===== config.mk =====
export PLATFORM = asap7
export DESIGN_NAME = sort_arbiter
export DESIGN_NICKNAME = d
export VERILOG_FILES = /design/src/rtl/sort_arb_pkg.sv /design/src/rtl/sort_arbiter_rr_picker.sv /design/src/rtl/sort_arbiter.sv
export SDC_FILE = /design/constraint.sdc
export NUM_CORES = 1
export LEC_CHECK = 0
export BUFFER_PORTS_ARGS = -buffer_cell BUFx2_ASAP7_75t_R
export CORE_UTILIZATION = 30
export CORNER = TC
export DETAILED_ROUTE_END_ITERATION = 8
export PLACE_DENSITY = 0.66
export SLEW_MARGIN = 20
export SYNTH_ARGS = -nofsm -noshare
export SYNTH_HDL_FRONTEND = slang
export SYNTH_HIERARCHICAL = 1
export SYNTH_MINIMUM_KEEP_SIZE = 0
export SYNTH_SLANG_ARGS = --single-unit

===== constraint.sdc =====
# times in ps, capacitances in fF
create_clock -name clk_i -period 443 [get_ports clk_i]
set_input_delay 0 -clock clk_i [delete_from_list [all_inputs] [get_ports clk_i]]
set_output_delay 0 -clock clk_i [all_outputs]
set_load 0.5 [all_outputs]

===== src/rtl/sort_arb_pkg.sv =====
// Shared types and constants for the sort_arbiter front/back end of the packet sorter.
package sort_arb_pkg;

  typedef enum logic [1:0] {IDLE, FWD, DROP, DRAIN} state_t;

  function automatic int wcnt_width(input int max_len);
    return $clog2(max_len) + 1;
  endfunction

  localparam int          WCNT_W     = wcnt_width(250);
  localparam logic [15:0] WDOG_LIMIT = 16'hFFFF;

endpackage


===== src/rtl/sort_arbiter_rr_picker.sv =====
// Combinational round-robin search: first set request at or after the pointer, wrapping at N_CH.
module rr_picker #(
  parameter  int N_CH = 4,
  localparam int CHW  = $clog2(N_CH)
) (
  input  logic [N_CH-1:0] i_req,
  input  logic [CHW-1:0]  i_ptr,
  output logic [CHW-1:0]  o_idx,
  output logic            o_vld
);

  int             w_j;
  logic [CHW-1:0] w_jj;

  always_comb begin
    o_idx = '0;
    o_vld = 1'b0;
    w_j   = 0;
    w_jj  = '0;
    for (int i = 0; i < N_CH; i++) begin
      w_j = int'(i_ptr) + i;
      if (w_j >= N_CH) w_j = w_j - N_CH;
      w_jj = CHW'(w_j);
      if (!o_vld && i_req[w_jj]) begin
        o_vld = 1'b1;
        o_idx = w_jj;
      end
    end
  end

endmodule


===== src/rtl/sort_arbiter.sv =====
// Round-robin sharing of one single-packet sorter between N_CH Avalon-ST sources.
// Optional stall watchdog is enabled with the macro SORT_ARB_WATCHDOG_EN.
module sort_arbiter
  import sort_arb_pkg::*;
#(
  parameter  int DWIDTH      = 16,
  parameter  int N_CH        = 4,
  parameter  int MAX_PKT_LEN = 250,
  localparam int CHW         = $clog2(N_CH)
) (
  input  logic                        clk_i,
  input  logic                        arst_i,
  input  logic [N_CH-1:0][DWIDTH-1:0] snk_data_i,
  input  logic [N_CH-1:0]             snk_startofpacket_i,
  input  logic [N_CH-1:0]             snk_endofpacket_i,
  input  logic [N_CH-1:0]             snk_valid_i,
  output logic [N_CH-1:0]             snk_ready_o,
  output logic [DWIDTH-1:0]           srt_data_o,
  output logic                        srt_startofpacket_o,
  output logic                        srt_endofpacket_o,
  output logic                        srt_valid_o,
  input  logic                        srt_ready_i,
  input  logic [DWIDTH-1:0]           res_data_i,
  input  logic                        res_startofpacket_i,
  input  logic                        res_endofpacket_i,
  input  logic                        res_valid_i,
  output logic                        res_ready_o,
  output logic [DWIDTH-1:0]           src_data_o,
  output logic                        src_startofpacket_o,
  output logic                        src_endofpacket_o,
  output logic                        src_valid_o,
  input  logic                        src_ready_i,
  output logic [CHW-1:0]              src_channel_o,
  output logic                        trunc_o
);

  localparam int             WCW    = wcnt_width(MAX_PKT_LEN);
  localparam logic [WCW-1:0] LAST_W = WCW'(MAX_PKT_LEN - 1);

  state_t          r_state, w_next;
  logic [CHW-1:0]  r_grant, r_rr_ptr, w_pick_idx;
  logic            w_pick_vld;
  logic [WCW-1:0]  r_wcnt;
  logic [N_CH-1:0] w_req;
  logic            w_in_xfer, w_in_eop, w_at_last, w_res_last, w_wdog_fire;

  assign w_req      = snk_valid_i & snk_startofpacket_i;
  assign w_in_xfer  = snk_valid_i[r_grant] & snk_ready_o[r_grant];
  assign w_in_eop   = snk_endofpacket_i[r_grant];
  assign w_at_last  = (r_wcnt == LAST_W);
  assign w_res_last = res_valid_i & src_ready_i & res_endofpacket_i;

  rr_picker #(.N_CH(N_CH)) u_pick (
    .i_req (w_req),
    .i_ptr (r_rr_ptr),
    .o_idx (w_pick_idx),
    .o_vld (w_pick_vld)
  );

`ifdef SORT_ARB_WATCHDOG_EN
  logic [15:0] r_wdog;
  assign w_wdog_fire = ((r_state == FWD) || (r_state == DROP)) && (r_wdog == WDOG_LIMIT);

  // Saturates at the limit so an injected EOP can wait for the sorter to accept it.
  always_ff @(posedge clk_i or posedge arst_i) begin
    if (arst_i) begin
      r_wdog <= '0;
    end else if (((r_state != FWD) && (r_state != DROP)) || w_in_xfer) begin
      r_wdog <= '0;
    end else if (r_wdog != WDOG_LIMIT) begin
      r_wdog <= r_wdog + 16'd1;
    end
  end
`else
  assign w_wdog_fire = 1'b0;
`endif

  always_ff @(posedge clk_i or posedge arst_i) begin
    if (arst_i) r_state <= IDLE;
    else        r_state <= w_next;
  end

  always_ff @(posedge clk_i or posedge arst_i) begin
    if (arst_i) begin
      r_grant  <= '0;
      r_rr_ptr <= '0;
      r_wcnt   <= '0;
    end else if ((r_state == IDLE) && w_pick_vld) begin
      r_grant  <= w_pick_idx;
      r_rr_ptr <= (w_pick_idx == CHW'(N_CH - 1)) ? '0 : w_pick_idx + 1'b1;
      r_wcnt   <= '0;
    end else if ((r_state == FWD) && w_in_xfer) begin
      r_wcnt   <= r_wcnt + 1'b1;
    end
  end

  always_comb begin
    w_next = r_state;
    unique case (r_state)
      IDLE:  if (w_pick_vld) w_next = FWD;
      FWD: begin
        if (w_wdog_fire) begin
          if (srt_ready_i) w_next = DRAIN;
        end else if (w_in_xfer) begin
          if (w_in_eop)       w_next = DRAIN;
          else if (w_at_last) w_next = DROP;
        end
      end
      DROP:  if (w_wdog_fire || (w_in_xfer && w_in_eop)) w_next = DRAIN;
      DRAIN: if (w_res_last) w_next = IDLE;
      default: w_next = IDLE;
    endcase
  end

  always_comb begin
    snk_ready_o         = '0;
    srt_data_o          = '0;
    srt_startofpacket_o = 1'b0;
    srt_endofpacket_o   = 1'b0;
    srt_valid_o         = 1'b0;
    res_ready_o         = 1'b0;
    src_data_o          = '0;
    src_startofpacket_o = 1'b0;
    src_endofpacket_o   = 1'b0;
    src_valid_o         = 1'b0;
    src_channel_o       = '0;
    trunc_o             = 1'b0;
    unique case (r_state)
      FWD: begin
        if (w_wdog_fire) begin
          srt_valid_o       = 1'b1;
          srt_endofpacket_o = 1'b1;
          trunc_o           = srt_ready_i;
        end else begin
          // The word at the length limit is closed off as the packet's last word.
          srt_data_o           = snk_data_i[r_grant];
          srt_startofpacket_o  = snk_startofpacket_i[r_grant];
          srt_endofpacket_o    = snk_endofpacket_i[r_grant] | w_at_last;
          srt_valid_o          = snk_valid_i[r_grant];
          snk_ready_o[r_grant] = srt_ready_i;
          trunc_o              = snk_valid_i[r_grant] & srt_ready_i & w_at_last
                                 & ~snk_endofpacket_i[r_grant];
        end
      end
      DROP: begin
        snk_ready_o[r_grant] = ~w_wdog_fire;
        trunc_o              = w_wdog_fire;
      end
      DRAIN: begin
        src_data_o          = res_data_i;
        src_startofpacket_o = res_startofpacket_i;
        src_endofpacket_o   = res_endofpacket_i;
        src_valid_o         = res_valid_i;
        res_ready_o         = src_ready_i;
        src_channel_o       = r_grant;
      end
      default: ;
    endcase
  end

endmodule


==> results.md, run 1 <==
* Status: finished clean
* Clock sink count at 15
* Nets at 519
* Combinational share of power at 0.787
* Wire per inst at 1.67 microns
* Sequential share of the synthesized area at 0.198
* #FFs+latches synth at 15
* Number of fill cells at 514
* Cell-internal power at 286 uW
* Yosys warns at 33
* GP Congestion at 0.571
* Post-DP Area at 40.5 sq um
* Final Slew Violations at 0
* Vias in the first global route at 2842
* Crit end category: output port
* ANT nets after route at 0
* GRT overflow at 0
* Switching share of power at 0.395
* Gr usage total at 0.0700
* Crit-path max FO at 27
* Initial Util at 0.312
* Fin crit share at 0.846
* Unrepaired setup endpoints after global routing: false
* Fraction of layout instances using a drive strength above 1 at 0.668
* Post-route DRC at 0
* Worst Path Required at 443 ps
* Ys async rst share at 1.00
* Iter 0 DRT Violations at 72
* Drt pass-1 iters at 3
* Net Sw Power at 187 uW
* Total power at 473 uW
* Yosys cell types at 25
* Core Box Area at 91.9 sq um
* Clock Latency Late Sink at 44 ps
* Diode count at 0
* CTS Root Cell: BUFx2
* Die Ht at 11.8 microns
* Leakage at 0.0348 uW
* Syn Area/Cell at 0.107 sq um
* Final hold violations at 0
* Hold Slack at 13.1 ps
* VDD IR max at 0.00306 V
* First-pass GRT wire length at 1.28 mm
* IO Port Bufs at 144
* Tmin final at 375 ps
* Max Cap Violations at 0
* Sequential share of power at 0.151
* Num CTS Buffers at 3
* Hold crit path type: in -> reg
* Final wirelength at 819 microns
* DR vias at 2889
* Io pins at 145
* Non-Filler Instances at 489
* Via/cell ratio at 5.91
* Predominant post-synthesis flop cell: DFFASRHQNx1
* Clock skew at 3.75 ps
* P per Cell Area at 11500 nW/um^2
* Clock buffer depth at 2
* Worst relative slew slack at 0.595
* CTS resizes at 0
* Row cnt at 35
* Least-Margin Pin Slew at 130 ps
* Die width at 11.8 microns
* Clk pwr share at 0.062
* FMAX at 2670 MHz
* Cell count after synthesis at 269
* CP arrival at 375 ps
* Cell area after layout at 41.2 sq um
* Placed Cells at 481
* Largest net degree at the start of global routing at 30
* Post-route setup TNS at 0 ps
* HPWL Detailed at 689 microns
* Cell area after synthesis at 28.7 sq um
* CP startpoint kind: register
* Area growth, synth to finish at 43.7%
* Clk pin slew, worst setup/hold paths at 27 ps
* CTS tree: done
* Die ar. at 139 sq um
* Critical path class: reg -> out
* H-tree depth at 1
* Final Setup Violations at 0
==> sequential cells by signal (all words and copies together), names as in the netlist <==
| name | cells |
|---|---|
| r_wcnt | 9 |
| r_grant | 2 |
| r_rr_ptr | 2 |
| r_state | 2 |
==> final cells by class <==
type / instances / area, sq um / share of cell area
tap: 70 / 2.04 / 0.0496
clock buffer: 4 / 0.423 / 0.0103
tie: 15 / 0.656 / 0.0159
sequential: 15 / 5.69 / 0.138
timing repair buffer: 152 / 11.2 / 0.272
multi-input combinational: 212 / 20.3 / 0.492
inverter: 21 / 0.919 / 0.0223
==> stage by stage <==
step                      worst slack, ps   util
after detailed placement              122  0.440
after floorplan                       165      -
after global placement                125  0.440
after CTS                            68.8  0.448
final                                68.1  0.448
after global routing                 48.9  0.448
==> placed cells by master (no fill, tap or decap) <==
cell type | netlist | routed
BUFx2 | 16 | 151
AND2x2 | 66 | 66
AO21x1 | 36 | 36
OA211x2 | 24 | 24
OR2x2 | 23 | 23
INVx1 | 21 | 21
DFFASRHQNx1 | 15 | 15
TIEHIx1 | 1 | 15
OR3x1 | 9 | 9
OAI21x1 | 8 | 8
AND3x1 | 8 | 8
NOR2x1 | 8 | 8
NAND2x1 | 7 | 7
OA21x2 | 6 | 6
OR4x1 | 4 | 4
BUFx3 | 0 | 3
AND4x1 | 2 | 2
XOR2x2 | 2 | 2
NOR3x1 | 2 | 2
AOI21x1 | 2 | 2
AO21x2 | 1 | 1
XNOR2x2 | 1 | 1
OAI22x1 | 1 | 1
AO221x2 | 1 | 1
BUFx10 | 0 | 1
BUFx6f | 4 | 1
AO32x1 | 1 | 1
==> Yosys cell counts (all sizes together), types with 2 or more instances <==
cell	count	area, sq um
NOR3	2	0.321
AND4	2	0.204
OAI21	8	0.933
OA21	6	0.612
AOI21	2	0.233
OR2	23	2.01
AND3	8	0.700
OR4	4	0.408
DFFASRHQN	15	5.69
AO21	37	3.25
XOR2	2	0.321
NAND2	7	0.612
OA211	24	2.80
NOR2	8	0.700
BUF	20	1.75
INV	21	0.919
OR3	9	0.787
AND2	66	5.77
==> cell families (layout without fill, tap and decap cells) <==
logic type      after synthesis  count (layout)  synth area share
simple gates                129             129             0.402
compound gates               80              80             0.288
other cells                   1              15           0.00153
flops                        15              15             0.198
buf+inv                      41             177            0.0931
xor+xnor                      3               3            0.0168
==> power by group through the flow <==
stage	clock network, uW	logic, uW	registers [uW]
floorplan	0	299	65.9
global placement	0	372	72.7
detailed placement	0	373	73.0
CTS	30.3	375	71.8
global route	31.1	394	73.1
finish	29.4	372	71.6
==> layer usage <==
metal | GRT usage | wire [microns]
M7 | 0 | 0
M6 | 0 | 0
M5 | 0.0297 | 67
M4 | 0.0436 | 143
M3 | 0.128 | 322
M2 | 0.145 | 286
==> critical path, cell delays in order, from the launching register on <==
cell,delay [ps]
DFFASRHQNx1,110
INVx1,67
BUFx6f,45
AO21x1,28
OR2x2,22
OA211x2,35
BUFx2,20
==> worst paths after layout <==
path,startpoint,cells after the start,endpoint,slack (ps)
setup / recovery,r_grant[0],6,srt_data_o[2],68
hold / removal,src_ready_i,4,r_state[1],13
setup reg to reg,r_grant[0],5,r_state[0],121
hold reg to reg,r_wcnt[8],1,r_wcnt[8],71
max in group asynchronous,arst_i,4,r_state[0],399
min in group asynchronous,arst_i,4,r_rr_ptr[0],15
==> what timing repair did <==
action                                  4_1_cts  5_1_grt
hold endpoints to repair                     16        0
hold buffers                                  4        0
endpoints found under the setup margin        0        0
setup buffers                                 0        0
Note: power is estimated with default switching activity, not from simulation.
==> inputs of run 2 (changes only) <==
Settings changed: PLACE_DENSITY 0.66 to 0.68.
Clock period 443 ps to 315 ps, I/O delays scaled along.
==> run 2 against run 1 <==
  * First-iteration DRC count shrank 54%
  * Core utilization grew 0.89 points
  * Sequential power grew 33%
==> results.md, run 2 (same netlist as run 1, synthesis figures left out) <==
* Fin crit share at 0.964
* Critical path class: reg -> out
* Pre-CTS setup slack at 18.1 ps (-104 ps)
* Clk pin slew, worst setup/hold paths at 32 ps (+5 ps)
* Vias in the first global route at 2960 (+4.2%)
* IO Port Bufs at 144 (unchanged)
* Crit-path max FO at 6 (-78%)
* Fraction of layout instances using a drive strength above 1 at 0.678 (+0.00931)
* Crit end category: output port
* Clock buffer depth at 2 (unchanged)
* Die width at 11.8 microns (unchanged)
* Least-Margin Pin Slew at 131 ps (+1.07 ps)
* Final wirelength at 866 microns (+5.7%)
* Post-route DRC at 0 (unchanged)
* GRT overflow at 0 (unchanged)
* DR vias at 3030 (+4.9%)
* Nets at 528 (+1.7%)
* Crit-path max cell delay at 76 ps (-35 ps)
* Core Box Area at 91.9 sq um (unchanged)
* Initial Util at 0.312 (unchanged)
* Commonest non-fill, non-tap cell in the layout: BUFx2
* Hold Slack at 8.24 ps (-4.91 ps)
* Drt pass-1 iters at 2 (-1)
* CTS tree: done
* P per Cell Area at 16500 nW/um^2 (+43%)
* HPWL Detailed at 717 microns (+4.2%)
* VDD IR max at 0.00482 V (+57%)
* Critical path's top delay family: simple AND/OR/NAND/NOR gates
* Commonest non-fill, non-tap cells in the layout: 150 x BUFx2, 66 x AND2x2, 36 x AO21x1
* FMAX at 3290 MHz
* Clock Latency Late Sink at 46 ps (+2 ps)
* Critical-path cell list: BUFx6f -> NAND2x1 -> OA211x2 -> OR4x2 -> OR3x1 -> INVx1 -> BUFx3
* Largest net degree at the start of global routing at 31 (+3.3%)
* Final Slew Violations at 0 (unchanged)
* FF/Latch Area at 5.69 sq um (unchanged)
* Row cnt at 35 (unchanged)
* PnR worst setup slack at 11.4 ps (-56.6 ps)
* CTS Root Cell: BUFx2
* First-pass GRT wire length at 1.34 mm (+4.4%)
* H-tree depth at 1 (unchanged)
* Max Cap Violations at 0 (unchanged)
* Clock skew at 3.47 ps (-0.284 ps)
* Die ar. at 139 sq um (unchanged)
* Num CTS Buffers at 3 (unchanged)
* Io pins at 145 (unchanged)
* Status: finished clean
* Gr usage total at 0.0736 (+0.00362)
* Post-route setup TNS at 0 ps (unchanged)
* ANT nets after route at 0 (unchanged)
* CP startpoint kind: register
* Max FFs per register at 9 (unchanged)
* Via/cell ratio at 6.08 (+3.0%)
* Area growth, synth to finish at 46.6%
* Diode count at 0 (unchanged)
* Worst relative slew slack at 0.592 (-0.00335)
* Clock sink count at 15 (unchanged)
* Area of the multi-input gates at 20.3 sq um (about the same)
* Total power at 691 uW (+46%)
* Unrepaired setup endpoints after global routing: false
* Worst Path Required at 315 ps (-128 ps)
* Wire per inst at 1.74 microns (+3.8%)
* CP arrival at 304 ps (-71 ps)
* Hold crit path type: in -> reg
* CP Buf/Inv Count at 3 (unchanged)
* Die Ht at 11.8 microns (unchanged)
* Leakage at 0.0359 uW (+3.3%)
* Number of fill cells at 524 (+1.9%)
* Tmin final at 304 ps
* Final Setup Violations at 0 (unchanged)
* Iter 0 DRT Violations at 33 (-54%)
* Final hold violations at 0 (unchanged)
* GP Congestion at 0.551 (-3.4%)
* Critical-path top delay cell: DFFASRHQNx1
* Largest Register: r_wcnt
-- run 2: metrics by stage --
stage	util	std cells	cell area, sq um
2_1_floorplan	-	283	29.3
3_3_place_gp	0.443	484	40.7
3_5_place_dp	0.443	484	40.7
4_1_cts	0.455	496	41.8
5_1_grt	0.457	498	42.0
6_report	0.457	498	42.0
-- run 2: tightest hold or removal path, cell delays in order --
cell	delay (ps)
BUFx2	15
AND4x1	30
BUFx2	19
OAI22x1	9
-- run 2: worst paths after layout --
path / from / end / slack, ps / cells after the start
max: r_grant[0] / trunc_o / 11 / 7
max in group asynchronous: arst_i / r_state[0] / 274 / 4
min in group asynchronous: arst_i / r_wcnt[6] / 13 / 4
min reg2reg: r_wcnt[8] / r_wcnt[8] / 71 / 1
max reg2reg: r_grant[0] / r_wcnt[4] / 13 / 6
min: src_ready_i / r_state[1] / 8 / 4
-- run 2: area by class of cell --
| class | instances | area share |
|---|---|---|
| timing repair buffer | 161 | 0.289 |
| multi-input combinational | 212 | 0.483 |
| tap | 70 | 0.0486 |
| inverter | 21 | 0.0219 |
| clock inverter | 1 | 0.00208 |
| tie | 15 | 0.0156 |
| sequential | 15 | 0.135 |
| clock buffer | 3 | 0.00521 |
-- run 2: repair_timing --
action,4_1_cts,5_1_grt
setup buffers,3,3
setup endpoints to repair,18,16
pin swaps,1,0
hold buffers,4,0
gates resized for setup,3,3
cloned,1,0
endpoints found under the hold margin,16,0
-- run 2: layer usage --
metal  global-route usage  part of all wire  up-vias  wire length, microns
M2                  0.144              0.33     1509                   284
M1                      -                 -     1207                     -
M7                      0                 0        -                     0
M4                 0.0552              0.19       60                   168
M3                  0.135              0.40      254                   345
M5                 0.0312             0.077        0                    67
M6                      0                 0        0                     0
-- run 2: power breakdown --
part / internal, uW / switching [uW]
clock: 11.4 / 21.5
combinational: 329 / 235
sequential: 73.5 / 21.4
==> inputs of run 3 (changes only) <==
--- a/config.mk
+++ b/config.mk
@@ -11,3 +11,3 @@
 export DETAILED_ROUTE_END_ITERATION = 8
-export PLACE_DENSITY = 0.68
+export PLACE_DENSITY = 0.66
 export SLEW_MARGIN = 20
@@ -15,4 +15,2 @@
 export SYNTH_HDL_FRONTEND = slang
-export SYNTH_HIERARCHICAL = 1
-export SYNTH_MINIMUM_KEEP_SIZE = 0
 export SYNTH_SLANG_ARGS = --single-unit
==> constraint.sdc (replaced) <==
# times in ps, capacitances in fF
create_clock -name clk_i -period 360 [get_ports clk_i]
set_input_delay 0 -clock clk_i [delete_from_list [all_inputs] [get_ports clk_i]]
set_output_delay 0 -clock clk_i [all_outputs]
set_load 2 [all_outputs]
==> run 3 against run 2 <==
  * Sequential power is 11% lower
  * Cell count is 2.8% lower
  * Register-to-register slack better by 47 ps
  * Total power is 20% lower
  * Critical path depth stayed put
  * Wire length is 5.0% lower
  * Clock power is 12% higher
  * Die area is 1.4% lower
  * Synthesized cell count is 3.3% lower
  * Core utilization is 0.42 points lower
  * Sequential share of layout area is 0.28 points higher
  * Via count is 6.1% lower
  * Largest power group unchanged
==> results.md, run 3 <==
* Clock Latency Late Sink at 44 ps (about the same)
* Via/cell ratio at 5.88 (-3.4%)
* Total power at 553 uW (-20%)
* Reg-to-reg endpoint: r_wcnt[2]
* Yosys cell types at 30 (+20%)
* Non-Filler Instances at 484 (-2.8%)
* Die Ht at 11.7 microns (-0.72%)
* Max Cap Violations at 0 (unchanged)
* Ys async rst share at 1.00 (unchanged)
* Max FFs per register at 9 (unchanged)
* ANT nets after route at 0 (unchanged)
* Die ar. at 137 sq um (-1.4%)
* CTS tree: done
* Clk pin slew, worst setup/hold paths at 27 ps (-4 ps)
* Fraction of layout instances using a drive strength above 1 at 0.671 (-0.00607)
* Reg2Reg Depth at 7 (+1)
* Critical Path End: srt_data_o[10]
* Clock sink count at 15 (unchanged)
* Yosys warns at 1 (-97%)
* Post-route setup TNS at 0 ps (unchanged)
* Net Sw Power at 237 uW (-15%)
* Crit end category: output port
* Commonest non-fill, non-tap cells in the layout: 151 x BUFx2, 66 x AND2x2, 43 x AO21x1
* #FFs+latches synth at 15 (unchanged)
* Switching share of power at 0.429 (+0.0272)
* Clock buffer depth at 2 (unchanged)
* HPWL Detailed at 685 microns (-4.6%)
* Initial Util at 0.310 (-0.00195)
* Drt pass-1 iters at 3 (+1)
* Setup crit start: r_grant[1]
* CP startpoint kind: register
* Die width at 11.7 microns (-0.72%)
* GRT overflow at 0 (unchanged)
* Status: finished clean
* DR vias at 2846 (-6.1%)
* Largest net degree at the start of global routing at 41 (+32%)
* Core Box Area at 90.8 sq um (-1.1%)
* Hold Slack at 4.93 ps (-3.31 ps)
* Cell-internal power at 316 uW (-24%)
* Wire per inst at 1.70 microns (-2.2%)
* Worst Path Required at 360 ps (+45 ps)
* Final wirelength at 823 microns (-5.0%)
* Fin crit share at 0.952
* Leakage at 0.0353 uW (-1.6%)
* RR Startpoint: r_grant[1]
* GP Congestion at 0.543 (-1.5%)
* Sequential share of power at 0.153 (+0.016)
* Largest Register: r_wcnt
* Unrepaired setup endpoints after global routing: false
* Top post-synthesis cells by count: 66 x AND2x2, 43 x AO21x1, 22 x OA211x2
* CP arrival at 343 ps (+39 ps)
* Nets at 514 (-2.7%)
* Iter 0 DRT Violations at 50 (+52%)
* PnR worst setup slack at 17.4 ps (+5.99 ps)
* Cell count after synthesis at 260 (-3.3%)
* Final hold violations at 0 (unchanged)
* Gr usage total at 0.0708 (-0.00279)
* CTS Root Cell: BUFx2
* Row cnt at 35 (unchanged)
* Most common cell in the netlist: AND2x2
* Least-Margin Pin Slew at 126 ps (-4.60 ps)
* FMAX at 2920 MHz
* VDD IR max at 0.00361 V (-25%)
* Top cell type by total area after synthesis: AND2x2
* Syn Area/Cell at 0.108 sq um (+1.7%)
* Critical path class: reg -> out
* Clock skew at 3.63 ps (+0.161 ps)
* First-pass GRT wire length at 1.27 mm (-5.1%)
* Pre-CTS setup slack at 55.7 ps (+37.6 ps)
* Hold crit path type: in -> reg
* Combinational share of power at 0.781 (-0.034)
* Io pins at 145 (unchanged)
* Commonest non-fill, non-tap cell in the layout: BUFx2
* Top area cells in the synthesized netlist: AND2x2 21%, DFFASRHQNx1 20%, AO21x1 13%, OA211x2 9.1%, OR2x2 5.9%
* Cell area after synthesis at 28.2 sq um (-1.7%)
* Area growth, synth to finish at 46.1%
* P per Cell Area at 13400 nW/um^2 (-18%)
* Num CTS Buffers at 3 (unchanged)
* IO Port Bufs at 144 (unchanged)
* Tmin final at 343 ps
* Placed Cells at 475 (-1.9%)
* Share of the synthesized area in the top cell type at 0.205 (+0.00355)
* Final Setup Violations at 0 (unchanged)
* Worst relative slew slack at 0.606 (+0.0144)
* R2R Setup Slk at 60 ps (+47 ps)
* Predominant post-synthesis flop cell: DFFASRHQNx1
* Crit-path max FO at 40 (+34)
* Diode count at 0 (unchanged)
* Vias in the first global route at 2674 (-9.7%)
* Number of fill cells at 503 (-4.0%)
* H-tree depth at 1 (unchanged)
* Post-route DRC at 0 (unchanged)
* Clk pwr share at 0.066 (+0.018)
* Final Slew Violations at 0 (unchanged)
* Sequential share of the synthesized area at 0.202 (+0.00349)
## run 3: logic make-up (layout without fill, tap and decap cells)
group / Yosys count / count (layout) / synth area share
compound gates: 83 / 83 / 0.301
xor+xnor: 5 / 5 / 0.0285
buf+inv: 35 / 175 / 0.0818
flops: 15 / 15 / 0.202
other cells: 1 / 15 / 0.00155
simple gates: 121 / 121 / 0.385
## run 3: critical path, cell delays in order (launching register included)
cell and delay [ps]:
DFFASRHQNx1 70, BUFx6f 36, INVx1 20, BUFx4 50, AO21x1 34, OR2x2 22, OA211x2 34, BUFx2 23
## run 3: final cells by class
cell class,instances,area (sq um),share of cell area
inverters,15,0.656,0.0159
clock buffers,4,0.423,0.0103
repair buffers,156,11.6,0.281
multi-input cells,209,20.1,0.489
flip-flops and latches,15,5.69,0.138
well taps,70,2.04,0.0496
tie cells,15,0.656,0.0159
## run 3: worst min path at each step
stage | start | to | slack, ps | cells past startpoint
finish | res_endofpacket_i | r_state[0] | 5 | 4
global route | res_endofpacket_i | r_state[0] | 7 | 4
CTS | res_endofpacket_i | r_state[0] | 6 | 4
detailed placement | arst_i | r_wcnt[2] | 34 | 2
global placement | arst_i | r_wcnt[2] | 34 | 2
floorplan | arst_i | r_grant[0] | 9 | 1
## run 3: power by group through the flow
stage | clock network [uW] | registers [uW] | logic, uW
2_1_floorplan | 0 | 82.2 | 349
3_5_place_dp | 0 | 87.1 | 430
5_1_grt | 38.9 | 86.0 | 454
3_3_place_gp | 0 | 86.4 | 428
4_1_cts | 37.3 | 85.9 | 432
6_report | 36.7 | 84.6 | 432
## run 3: routing by layer
layer  up-vias  track usage  wire length (microns)
M7           -            0                      0
M6           0            0                      0
M5           0       0.0288                     47
M4          58       0.0266                    119
M3         205        0.131                    344
M2        1404        0.162                    311
M1        1179            -                      -
## run 3: what timing repair did
| action | CTS | global route |
|---|---|---|
| hold buffers | 4 | 0 |
| endpoints found under the hold margin | 17 | 0 |
| setup endpoints to repair | 0 | 17 |
| setup buffers | 0 | 1 |
| gates resized for setup | 0 | 1 |
## run 3: metrics by stage
step / util / cell area, sq um
5_1_grt: 0.453 / 41.1
6_report: 0.453 / 41.1
4_1_cts: 0.452 / 41.0
2_1_floorplan: - / 28.8
3_5_place_dp: 0.444 / 40.3
3_3_place_gp: 0.444 / 40.3
